`config.mk`:
```
export PLATFORM = ihp-sg13g2
export DESIGN_NAME = flop_pipe_dp
export DESIGN_NICKNAME = d
export VERILOG_FILES = /design/src/rtl/flop_pipe_pkg.sv /design/src/rtl/flop_pipe_stage.sv /design/src/rtl/flop_pipe_dp.sv
export SDC_FILE = /design/constraint.sdc
export NUM_CORES = 1
export LEC_CHECK = 0
export ABC_AREA = 1
export BUFFER_PORTS_ARGS = -buffer_cell sg13g2_buf_2
export CORE_MARGIN = 35
export CORE_UTILIZATION = 25
export DETAILED_ROUTE_END_ITERATION = 7
export HOLD_SLACK_MARGIN = 0.05
export PLACE_DENSITY = 0.51
export SLEW_MARGIN = 20
export SYNTH_ARGS = -nofsm -noshare
export SYNTH_HDL_FRONTEND = slang
export SYNTH_HIERARCHICAL = 1
export SYNTH_SLANG_ARGS = --single-unit
```
`constraint.sdc`:
```
create_clock -name clk -period 0.9 [get_ports clk]
set_input_delay 0.09 -clock clk [delete_from_list [all_inputs] [get_ports clk]]
set_output_delay 0.09 -clock clk [all_outputs]
set_load 0.01 [all_outputs]
```
`src/rtl/flop_pipe_pkg.sv`:
```
// ============================================================================
// Module : flop_pipe_pkg
// Brief  : Shared defaults and legal parameter ranges for the flop_pipe_dp pipe.
// Rev    : 1.0 - initial release
// ============================================================================
`default_nettype none

package flop_pipe_pkg;

  localparam int FLOP_PIPE_WIDTH_DEF = 8;
  localparam int FLOP_PIPE_DEPTH_DEF = 2;

  localparam int FLOP_PIPE_WIDTH_MIN = 1;
  localparam int FLOP_PIPE_WIDTH_MAX = 64;
  localparam int FLOP_PIPE_DEPTH_MIN = 1;
  localparam int FLOP_PIPE_DEPTH_MAX = 16;

  function automatic bit flop_pipe_params_ok(input int width, input int depth);
    return (width >= FLOP_PIPE_WIDTH_MIN) && (width <= FLOP_PIPE_WIDTH_MAX) &&
           (depth >= FLOP_PIPE_DEPTH_MIN) && (depth <= FLOP_PIPE_DEPTH_MAX);
  endfunction

endpackage

`default_nettype wire

```
`src/rtl/flop_pipe_stage.sv`:
```
// ============================================================================
// Module : flop_pipe_stage
// Brief  : One pipe stage: data register, valid bit, load mux and, when
//          FLOP_PIPE_SCAN_EN is defined, a scan-shift mux on the data bits.
// Rev    : 1.0 - initial release
// ============================================================================
`default_nettype none

module flop_pipe_stage
  import flop_pipe_pkg::*;
#(
  parameter int WIDTH = FLOP_PIPE_WIDTH_DEF
) (
  input  logic             clk,
  input  logic             reset,
  input  logic             load,
  input  logic             clear,
  input  logic             up_valid,
  input  logic [WIDTH-1:0] up_data,
`ifdef FLOP_PIPE_SCAN_EN
  input  logic             scan_en,
  input  logic             scan_in,
`endif
  output logic             valid_q,
  output logic [WIDTH-1:0] data_q
);

  logic             valid_d;
  logic [WIDTH-1:0] data_d;

  // Data only captures real words so an emptied pipe keeps its last output.
  always_comb begin
    valid_d = valid_q;
    data_d  = data_q;
    if (clear) begin
      valid_d = 1'b0;
    end else if (load) begin
      valid_d = up_valid;
      if (up_valid) begin
        data_d = up_data;
      end
    end
`ifdef FLOP_PIPE_SCAN_EN
    if (scan_en) begin
      valid_d   = valid_q;
      data_d    = data_q << 1;
      data_d[0] = scan_in;
    end
`endif
  end

  always_ff @(posedge clk) begin
    if (reset) begin
      valid_q <= 1'b0;
      data_q  <= '0;
    end else begin
      valid_q <= valid_d;
      data_q  <= data_d;
    end
  end

endmodule

`default_nettype wire

```
`src/rtl/flop_pipe_dp.sv`:
```
// ============================================================================
// Module : flop_pipe_dp
// Brief  : DEPTH-stage valid/ready register pipe with bubble collapse, flush
//          and optional scan chain (enabled by macro FLOP_PIPE_SCAN_EN).
// Rev    : 1.0 - initial release
// ============================================================================
`default_nettype none

module flop_pipe_dp
  import flop_pipe_pkg::*;
#(
  parameter int WIDTH = FLOP_PIPE_WIDTH_DEF,
  parameter int DEPTH = FLOP_PIPE_DEPTH_DEF
) (
  input  logic             clk,
  input  logic             reset,
  input  logic             flush,
`ifdef FLOP_PIPE_SCAN_EN
  input  logic             scan_en,
  input  logic             scan_in,
  output logic             scan_out,
`endif
  input  logic             in_valid,
  output logic             in_ready,
  input  logic [WIDTH-1:0] in_data,
  output logic             out_valid,
  input  logic             out_ready,
  output logic [WIDTH-1:0] out_data
);

  if (!flop_pipe_params_ok(WIDTH, DEPTH)) begin : g_param_check
    $error("flop_pipe_dp: WIDTH=%0d / DEPTH=%0d outside legal range", WIDTH, DEPTH);
  end

  logic [DEPTH-1:0] stage_valid;
  logic [WIDTH-1:0] stage_data [DEPTH];
  logic [DEPTH:0]   accept;
  logic             scan_active;

`ifdef FLOP_PIPE_SCAN_EN
  assign scan_active = scan_en;
  assign scan_out    = stage_data[DEPTH-1][WIDTH-1];
`else
  assign scan_active = 1'b0;
`endif

  // accept ripples from the output back toward the input through the valid chain.
  always_comb begin
    accept        = '0;
    accept[DEPTH] = out_ready;
    for (int i = DEPTH - 1; i >= 0; i--) begin
      accept[i] = !stage_valid[i] | accept[i+1];
    end
  end

  assign in_ready  = accept[0] & ~reset & ~flush & ~scan_active;
  assign out_valid = stage_valid[DEPTH-1] & ~scan_active;
  assign out_data  = stage_data[DEPTH-1];

  for (genvar i = 0; i < DEPTH; i++) begin : g_stage
    logic             up_valid;
    logic [WIDTH-1:0] up_data;
`ifdef FLOP_PIPE_SCAN_EN
    logic             chain_in;
`endif

    if (i == 0) begin : g_first
      assign up_valid = in_valid;
      assign up_data  = in_data;
`ifdef FLOP_PIPE_SCAN_EN
      assign chain_in = scan_in;
`endif
    end else begin : g_next
      assign up_valid = stage_valid[i-1];
      assign up_data  = stage_data[i-1];
`ifdef FLOP_PIPE_SCAN_EN
      assign chain_in = stage_data[i-1][WIDTH-1];
`endif
    end

    flop_pipe_stage #(
      .WIDTH (WIDTH)
    ) u_stage (
      .clk      (clk),
      .reset    (reset),
      .load     (accept[i]),
      .clear    (flush),
      .up_valid (up_valid),
      .up_data  (up_data),
`ifdef FLOP_PIPE_SCAN_EN
      .scan_en  (scan_en),
      .scan_in  (chain_in),
`endif
      .valid_q  (stage_valid[i]),
      .data_q   (stage_data[i])
    );
  end

endmodule

`default_nettype wire

```
# == After elaboration in Yosys (flattened, before gate mapping) ==
# Cells that the tools add are included.
# totals
output_inout_bits,10
ramBits,0
mem_bits_ro,0
elab_cells,15
inputBits,13
regBits,18
latchBits,0
n_memories,0
# op_classes
n_mul,0
n_shift,0
magnitude_cmp,0
addsub,0
mux,0
n_reduce_logical,5
div,0
n_eq_ne,0
n_bitwise,6
# ops
cell,count
3-bit AND reduction,2
1-bit AND,2
1-bit zero test,2
1-bit inverter,2
1-bit bitwise OR,2
2-bit OR reduction,1

# == Logic depth before layout (Yosys ltp) ==
# Gate-level depths: netlist of run 1.
# depth
word_depth,5
depth_mapped,9
ltp_nobuf,9

# == Modules after synthesis ==
# Netlist of run 1, hierarchy kept.
# modules_own_cells
mod,instances,seq_area_each_um2,cells_each,area_per_inst_um2
flop_pipe_stage,2,440.9,59,919.9
flop_pipe_dp,1,0.0,6,56.2

# == Worst setup path after synthesis of run 1 ==
# OpenSTA, ideal clock, no wires.
# synth_timing
kind,reg-to-reg
start,reg g_stage[1].u_stage.valid_q
end,reg g_stage[0].u_stage.data_q[0]
t_arrival_ns,0.692
setup_ns,0.118
n_path_buf,1
stages_incl_launch_ff,8
slack_ns,0.090
synth_period_minus_slack_ns,0.810
required_time_ns,0.782
path_cell_list,dfrbpq_1 -> nand2_2 -> nor2b_2 -> inv_1 -> nand3_1 -> buf_4 -> nand2b_2 -> nor2b_2
# synth_via
elab_chain_cells,4
# synth_rtl
item,line,source
"start, declared",flop_pipe_stage.sv:24,"output logic valid_q,"
"start signal, assigned",flop_pipe_stage.sv:57,valid_q <= valid_d;
1-bit zero test,flop_pipe_dp.sv:52,accept[i] = !stage_valid[i] | accept[i+1];
1-bit bitwise OR,flop_pipe_dp.sv:52,
net accept[1],flop_pipe_dp.sv:37,logic [DEPTH:0] accept;
1-bit bitwise OR,flop_pipe_dp.sv:52,
net accept[0],flop_pipe_dp.sv:37,
3-bit AND reduction (no source line),--,
"end signal, assigned",flop_pipe_stage.sv:58,data_q <= data_d;
"end, declared",flop_pipe_stage.sv:25,output logic [WIDTH-1:0] data_q
# The timed path passes the listed nets, and every way through them passes these cells.
# A chain may end at the register's enable or synchronous reset.

# == Worst setup path after layout of run 1 ==
# layout_timing
start,reg g_stage[0].u_stage.valid_q
end,reg g_stage[0].u_stage.data_q[2]
# layout_via
elab_chain_cells,3
# layout_rtl
item,line
"start, declared",flop_pipe_stage.sv:24
"start signal, assigned",flop_pipe_stage.sv:57
1-bit zero test,flop_pipe_dp.sv:52
1-bit bitwise OR,flop_pipe_dp.sv:52
net accept[0],flop_pipe_dp.sv:37
3-bit AND reduction (no source line),--
# The timed path passes the listed nets, and every way through them passes these cells.

==> out/qor.yml, run 1 <==
tritoncts: "built"
dp_hpwl_mm: 2.70
grt_overflow: 0
numCtsBuffers: 5
min_period_ps: 818
clkTransAtPathRegs_ps: 40
via_count: 745
seq_area_frac_synth_pct: 46.5
pwr_density_cell_nw_per_um2: 737
antenna_found_initial: 0
holdBufCountCts: 0
fmax_mhz: 1220
cts.htree.levels: 2
metal4WireLength_um: 0
cp_max_fo: 8
mostFrequentLayoutCells: "nand2_1 (33), buf_2 (22), nor2b_2 (19), inv_1 (19)"
gp_congestion: 0.487
clk_latency_ps: 190
wl_metal3_mm: 1.51
r2r-start: "g_stage[0].u_stage/valid_q$_SDFFE_PP0P_"
cp_data_arrival_time_ps: 900
ys_types: 14
grt_pass1_vias: 845
drt_iter0_markers: 14
preCtsSetupSlack_ps: -104
dp_cells: 167
rsz0062_at_grt: "true"
crit_chain: "nor2b_2 -> inv_1 -> nand2_2 -> nor2b_2 -> nand2_1 -> nand2_1 -> nor2b_2"
r2r_cells: 7
routedLengthmetal2_mm: 1.78
crit_slowest_cell: "dfrbpq_1"
min_to: "g_stage[0].u_stage/valid_q$_SDFFE_PP0P_"
ir_worst_vdd_v: 0.00278
crit_path_end_kind: "flip-flop"
core_sq_um: 7220
die_w_um: 157
worst-slew-pin-transition_ps: 170
final_core_util_pct: 32.4
timing.final.ws_setup_ps: 82.2
post-route-period-util_pct: 90.9
grt_usage_pct: 1.99
die_area_sq_um: 24700
cts.sinks: 18
grt_max_degree: 9
maxSlewViolCount: 0
min-delay-start: "in_valid"
layout.nets: 188
layout-drive-gt1-share_pct: 41.7
drt-pass1-iter-count: 3
avgRoutedWirePerCell_um: 18.8
ys_ff_latch: 18
setup_viol: 0
worstPathRequired_ps: 980
die_height_um: 157
worstHoldPathCells: 3
path_common_cell: "nor2b_2"
syn_avg_cell_area_sq_um: 15.3
path_class: "reg2reg"
power.total_w: 0.00173
io_pins: 23
via_per_inst: 4.26
reg2reg_to: "g_stage[0].u_stage/data_q[2]$_SDFFE_PP0P_"
r2r_slack_ps: 80
status: "completed"
final_common_cell: "nand2_1"
worst_setup_path_start_kind: "flip-flop"
slew-limit-headroom_pct: 93.2
synth_cells: 124
initial_core_util_pct: 26.2
leakage_nw: 309
yosysWarnings: 5
drv_fanout: 0
antenna_cells: 0
stdcell_count: 175
route.detailed.drc: 0
area_delta_synth_final_pct: 23.5
top_layer_used: "Metal3"
fin_skew_ps: 2.06
row_count: 22
hp-class: "in2reg"
clockBufferDepth: 2
wirelength_mm: 3.29
port_buffers: 22
syn-cell-area_sq_um: 1900
finalHoldViolations: 0
critPathMaxStageDelay_ps: 180
clockRootBuffer: "buf_4"
taps: 0
ant_nets: 0
cap_violations: 0
holdWs_ps: 93.4
grt_pass1_wl_mm: 5.17
==> per-stage QoR <==
stage          instance area [sq um]  TNS, ps
2_1_floorplan                   2010        0
3_3_place_gp                    2240     -713
6_report                        2340        0
4_1_cts                         2330        0
5_1_grt                         2340    -8.74
3_5_place_dp                    2240     -763
==> worst max-delay path: cells and delay by family, from the launching register on <==
family                 cells  cell delay [ps]
AND/OR/NAND/NOR            6              460
flip-flops                 1              180
buffers and inverters      1               60
==> repair_timing <==
item                       4_1_cts  5_1_grt
pin swaps                        1        0
gates resized for setup          0        2
setup endpoints to repair        8        3
setup buffers                    1        0
==> registers in the layout (all words and copies together) (netlist names) <==
signal                   flops
g_stage.u_stage/valid_q      2
g_stage.u_stage/data_q      16
==> kinds of logic (layout without fill, tap and decap cells) <==
logic type | after synthesis | count (layout) | share of synthesized area, %
buffers and inverters | 24 | 59 | 9.28
AND/OR/NAND/NOR | 78 | 78 | 42.5
flip-flops | 18 | 18 | 46.5
other | 2 | 18 | 0.766
AO/OA/AOI/OAI | 2 | 2 | 0.957
==> synth_stat cells <==
| cell | number | share of area, % |
|---|---|---|
| nor2b_1 | 1 | 0.48 |
| nor2b_2 | 19 | 13 |
| inv_1 | 17 | 4.9 |
| nand2_1 | 34 | 13 |
| nor2_1 | 1 | 0.38 |
| buf_4 | 2 | 1.5 |
| nand2b_1 | 2 | 0.96 |
| nand2_2 | 3 | 1.7 |
| inv_4 | 5 | 2.9 |
| a21oi_1 | 2 | 0.96 |
| nand3_1 | 2 | 0.96 |
| nand2b_2 | 16 | 12 |
| tiehi | 2 | 0.77 |
| dfrbpq_1 | 18 | 47 |
==> how the worst max path moves through the flow <==
stage,from,endpoint,slack [ps],cells past startpoint
finish,g_stage[0].u_stage/valid_q$_SDFFE_PP0P_,g_stage[0].u_stage/data_q[2]$_SDFFE_PP0P_,80,7
global route,g_stage[1].u_stage/valid_q$_SDFFE_PP0P_,g_stage[1].u_stage/data_q[0]$_SDFFE_PP0P_,-4,7
CTS,g_stage[1].u_stage/valid_q$_SDFFE_PP0P_,g_stage[1].u_stage/data_q[2]$_SDFFE_PP0P_,60,6
detailed placement,g_stage[0].u_stage/valid_q$_SDFFE_PP0P_,g_stage[0].u_stage/data_q[2]$_SDFFE_PP0P_,-100,5
global placement,out_ready,g_stage[0].u_stage/data_q[5]$_SDFFE_PP0P_,-100,8
floorplan,g_stage[1].u_stage/valid_q$_SDFFE_PP0P_,g_stage[0].u_stage/data_q[0]$_SDFFE_PP0P_,90,7
==> per-layer routing <==
layer	vias up	global-route usage (%)
Metal5	-	0
Metal1	453	-
Metal2	292	4.89
Metal3	0	3.24
Metal4	0	0
==> power by group <==
| part | switching (W) | internal [W] |
|---|---|---|
| Clock | 0.000193 | 0.000211 |
| Sequential | 0.00000978 | 0.00112 |
| Combinational | 0.0000801 | 0.000108 |
| Total | 0.000283 | 0.00144 |
==> area by class of cell <==
cell class              count  area [sq um]
repair buffers             30           272
multi-input cells          80           827
fillers                   519          4880
clock buffers               5          72.6
inverters                  22           147
tie cells                  18           131
flip-flops and latches     18           882
clock inverters             2          10.9
(Power assumes the default switching activity.)
==> run 2: changes to the inputs <==
--- a/config.mk
+++ b/config.mk
@@ -8,10 +8,10 @@
 export ABC_AREA = 1
 export BUFFER_PORTS_ARGS = -buffer_cell sg13g2_buf_2
 export CORE_MARGIN = 35
-export CORE_UTILIZATION = 25
+export CORE_UTILIZATION = 30
 export DETAILED_ROUTE_END_ITERATION = 7
 export HOLD_SLACK_MARGIN = 0.05
-export PLACE_DENSITY = 0.51
+export PLACE_DENSITY = 0.58
 export SLEW_MARGIN = 20
 export SYNTH_ARGS = -nofsm -noshare
 export SYNTH_HDL_FRONTEND = slang
==> out/qor.yml, run 2 (synthesized netlist as in run 1, its figures left out) <==
worst_setup_path_start_kind: "flip-flop"
final_core_util_pct: 39.9
core_sq_um: 5990
crit_path_end_kind: "flip-flop"
crit_slowest_cell: "dfrbpq_2"
area_delta_synth_final_pct: 26.1
clk_latency_ps: 190
grt_overflow: 0
worstHoldPathCells: 3
drv_fanout: 0
path_depth: 10
ir_worst_vdd_v: 0.00293
routedLengthmetal2_mm: 1.66
cp_data_arrival_time_ps: 920
holdWs_ps: 94.2
worstPathRequired_ps: 970
slew-limit-headroom_pct: 93.7
dpl_cell_area_sq_um: 2240
clockBufferDepth: 2
wirelength_mm: 3.17
route.detailed.drc: 0
via_per_inst: 4.33
avgRoutedWirePerCell_um: 17.9
cap_violations: 0
post-route-period-util_pct: 95.2
grt_pass1_vias: 843
die_w_um: 150
preCtsSetupSlack_ps: -86.1
port_buffers: 22
antenna_cells: 0
fmax_mhz: 1170
design_area_sq_um: 2390
io_pins: 23
layout.nets: 190
min_period_ps: 857
die_height_um: 150
metal4WireLength_um: 9
gp_congestion: 0.500
finalHoldViolations: 0
mostFrequentLayoutCells: "nand2_1 (29), buf_2 (22), nor2b_2 (19)"
numCtsBuffers: 5
taps: 0
grt_usage_pct: 2.09
fin_skew_ps: 3.73
cp_max_fo: 8
tritoncts: "built"
cts.sinks: 18
grt_max_degree: 9
hp-class: "in2reg"
via_count: 766
clockRootBuffer: "buf_4"
r2r_cells: 10
ant_nets: 0
worst-path-buf-inv: 3
maxSlewViolCount: 0
largest-register: "g_stage.u_stage/data_q"
row_count: 20
critPathMaxStageDelay_ps: 190
dp_hpwl_mm: 2.59
setup_viol: 0
timing.final.ws_setup_ps: 43.3
crit_chain: "nand2_2 -> nor2b_2 -> inv_2 -> buf_1 -> nand2_2 -> nor2b_2 -> buf_8 -> nand2_1 -> nand2_1 -> nor2b_2"
drt-pass1-iter-count: 3
reg.largest.list: "g_stage.u_stage/data_q x16, g_stage.u_stage/valid_q x2"
clkTransAtPathRegs_ps: 40
drt_iter0_markers: 19
pwr_density_cell_nw_per_um2: 721
path_common_cell: "nor2b_2"
antenna_found_initial: 0
path_class: "reg2reg"
largest_reg_flops: 16
crit_family: "simple AND/OR/NAND/NOR gates"
status: "completed"
leakage_nw: 234
worst-slew-pin-transition_ps: 158
cts.htree.levels: 2
initial_core_util_pct: 31.7
wl_metal3_mm: 1.50
layout-drive-gt1-share_pct: 45.2
die_area_sq_um: 22400
grt_pass1_wl_mm: 5.06
final_common_cell: "nand2_1"
top_layer_used: "Metal4"
==> run 2: cell count changes in the layout (fill, tap and decap cells not counted), sizes merged <==
cell / previous run / this run
buf: 35 / 37
==> run 2: worst reg2reg max path, delay by kind of cell (launching register included) <==
family	cells	stage delay, ps
and+or+nand+nor	7	360
DFF	1	190
buffers and inverters	3	190
==> run 2: routing by layer <==
metal	track usage (%)	vias up
Metal4	0	0
Metal1	-	458
Metal3	3.55	2
Metal5	0	-
Metal2	4.94	306
==> run 2: what timing repair did <==
action | CTS | global route
setup buffers | 1 | 1
gates resized for setup | 0 | 8
cloned | 0 | 0
endpoints found under the setup margin | 8 | 16
hold buffers | 0 | 0
pin swaps | 1 | 1
==> run 2: final cells by class <==
class | count | area, sq um
Fill cell | 404 | 3600
Multi-Input combinational cell | 80 | 842
Sequential cell | 18 | 884
Inverter | 22 | 149
Clock inverter | 2 | 10.9
Timing Repair Buffer | 32 | 303
Tie cell | 18 | 131
Clock buffer | 5 | 72.6
==> run 2: worst paths after layout <==
path	start	endpoint	slack, ps
setup reg to reg	g_stage[1].u_stage/valid_q$_SDFFE_PP0P_	g_stage[0].u_stage/data_q[7]$_SDFFE_PP0P_	40
hold / removal	in_valid	g_stage[0].u_stage/valid_q$_SDFFE_PP0P_	90
hold reg to reg	g_stage[0].u_stage/data_q[0]$_SDFFE_PP0P_	g_stage[1].u_stage/data_q[0]$_SDFFE_PP0P_	360
setup / recovery	g_stage[1].u_stage/valid_q$_SDFFE_PP0P_	g_stage[0].u_stage/data_q[7]$_SDFFE_PP0P_	40
==> run 2: report_power, final <==
part           internal (W)  switching, W
sequential          0.00112    0.00000958
clock              0.000211      0.000185
combinational      0.000113     0.0000824
==> run 2: through the flow <==
step,instances,TNS [ps],power (W)
global route,177,-57.2,0.00180
detailed placement,168,-642,0.00133
global placement,168,-421,0.00133
finish,177,0,0.00173
CTS,176,0,0.00174
floorplan,140,0,0.00128
==> run 3: changes to the inputs <==
==> constraint.sdc (replaced) <==
create_clock -name clk -period 0.9 [get_ports clk]
set_input_delay 0.18 -clock clk [delete_from_list [all_inputs] [get_ports clk]]
set_output_delay 0.18 -clock clk [all_outputs]
set_load 0.01 [all_outputs]
==> out/qor.yml, run 3 (synthesized netlist as in run 1, its figures left out) <==
route.detailed.drc: 0
post-route-period-util_pct: 91.2
largest_reg_flops: 16
grt_max_degree: 9
antenna_found_initial: 0
drt-pass1-iter-count: 3
slew-limit-headroom_pct: 93.4
cts.sinks: 18
design_area_sq_um: 2380
r2r_slack_ps: 80
die_area_sq_um: 22400
path_class: "reg2reg"
leakage_nw: 236
taps: 0
critPathMaxStageDelay_ps: 190
die_w_um: 150
drt_iter0_markers: 20
avgRoutedWirePerCell_um: 18.7
io_pins: 23
area_delta_synth_final_pct: 25.5
grt_pass1_vias: 851
via_count: 761
dp_hpwl_mm: 2.67
fillers: 392
drv_fanout: 0
cap_violations: 0
maxSlewViolCount: 0
port_buffers: 22
mostFrequentLayoutCells: "nand2_1 (30), buf_2 (25), nor2b_2 (19), inv_1 (19), tiehi (18)"
power.total_w: 0.00173
grt_overflow: 0
ant_nets: 0
setup-tns-final_ps: 0
clockRootBuffer: "buf_4"
pwr_density_cell_nw_per_um2: 728
wirelength_mm: 3.25
setup_viol: 0
dpl_cell_area_sq_um: 2250
core_sq_um: 5990
p_sw_w: 0.000281
status: "completed"
p_sw_share_pct: 16.2
min_period_ps: 820
power_frac_seq_pct: 65.5
via_per_inst: 4.37
cts.htree.levels: 2
p_clk_share_pct: 23.0
tritoncts: "built"
r2r_cells: 7
row_count: 20
internal_power_w: 0.00145
layout.nets: 187
min_to: "g_stage[0].u_stage/valid_q$_SDFFE_PP0P_"
crit_chain: "nand2_2 -> buf_2 -> nand2_2 -> nor2b_2 -> nand2_1 -> nand2_1 -> nor2b_2"
min-delay-start: "in_valid"
reg2reg_to: "g_stage[1].u_stage/data_q[0]$_SDFFE_PP0P_"
comb_power_share_pct: 11.5
grt_usage_pct: 2.12
worst-slew-pin-transition_ps: 165
reg.largest.list: "g_stage.u_stage/data_q x16, g_stage.u_stage/valid_q x2"
worstHoldPathCells: 3
largest-register: "g_stage.u_stage/data_q"
gp_congestion: 0.494
final_common_cell: "nand2_1"
layout-drive-gt1-share_pct: 46.6
cp_data_arrival_time_ps: 900
cp_max_fo: 8
grt_pass1_wl_mm: 5.00
die_height_um: 150
numCtsBuffers: 5
crit_slowest_cell: "dfrbpq_2"
ir_worst_vdd_v: 0.00622
crit_path_end_kind: "flip-flop"
clkTransAtPathRegs_ps: 40
initial_core_util_pct: 31.7
finalHoldViolations: 0
antenna_cells: 0
worstPathRequired_ps: 980
clk_latency_ps: 180
r2r-start: "g_stage[1].u_stage/valid_q$_SDFFE_PP0P_"
rsz0062_at_grt: "false"
hp-class: "in2reg"
worst_setup_path_start_kind: "flip-flop"
fmax_mhz: 1220
clockBufferDepth: 2
fin_skew_ps: 1.79
holdBufCountCts: 0
## run 3: cell types whose count changed in the layout (fill, tap and decap cells not counted)
cell / change
inv_1: +1
buf_2: +3
buf_4: -1
nand2_1: +1
nand2_2: -1
buf_8: +1
buf_1: -6
inv_2: -1
## run 3: how the worst max path moves through the flow
stage | depth (start not counted) | to | slack [ps] | from
2_1_floorplan | 7 | g_stage[0].u_stage/data_q[0]$_SDFFE_PP0P_ | 90 | g_stage[1].u_stage/valid_q$_SDFFE_PP0P_
3_3_place_gp | 10 | g_stage[0].u_stage/data_q[5]$_SDFFE_PP0P_ | 20 | out_ready
3_5_place_dp | 10 | g_stage[0].u_stage/data_q[5]$_SDFFE_PP0P_ | -6 | out_ready
4_1_cts | 8 | g_stage[0].u_stage/data_q[5]$_SDFFE_PP0P_ | 60 | g_stage[1].u_stage/valid_q$_SDFFE_PP0P_
5_1_grt | 7 | g_stage[1].u_stage/data_q[0]$_SDFFE_PP0P_ | 3 | g_stage[1].u_stage/valid_q$_SDFFE_PP0P_
6_report | 7 | g_stage[1].u_stage/data_q[0]$_SDFFE_PP0P_ | 80 | g_stage[1].u_stage/valid_q$_SDFFE_PP0P_
## run 3: final cells by class
cell class | instances | area, sq um | share of cell area [%]
inverter | 22 | 147 | 6.18
timing repair buffer | 29 | 296 | 12.4
clock inverter | 2 | 10.9 | 0.458
clock buffer | 5 | 72.6 | 3.05
multi-input combinational | 80 | 838 | 35.2
sequential | 18 | 884 | 37.1
tie | 18 | 131 | 5.49
## run 3: critical path, delay by kind of cell (launching register included)
family	cells	cell delay (ps)
and+or+nand+nor	6	440
DFF	1	190
buffers and inverters	1	80
## run 3: per-stage QoR
stage               setup slack [ps]  hold WS [ps]  cells  utilization [%]
floorplan                       89.7           282    140                -
global placement                16.2           312    166             37.6
detailed placement             -5.56           321    166             37.6
CTS                             57.3           182    173             39.0
global route                    3.10           200    174             39.7
finish                          79.6           190    174             39.7
## run 3: power groups by stage
stage / registers, W / logic, W / clock network [W]
after floorplan: 0.00115 / 0.000134 / 0
after global placement: 0.00115 / 0.000191 / 0
after detailed placement: 0.00115 / 0.000194 / 0
after CTS: 0.00113 / 0.000195 / 0.000417
after global routing: 0.00113 / 0.000222 / 0.000453
final: 0.00113 / 0.000199 / 0.000398
## run 3: per-layer routing
metal / vias up / share of wire [%] / routed length [um] / track usage (%)
Metal2: 309 / 56 / 1810 / 5.26
Metal3: 0 / 44 / 1440 / 3.41
Metal1: 452 / - / - / -
Metal5: - / 0 / 0 / 0
Metal4: 0 / 0 / 0 / 0
## run 3: timing repair
action / 4_1_cts / 5_1_grt
gates resized for setup: 0 / 6
endpoints found under the setup margin: 0 / 13
setup buffers: 0 / 1
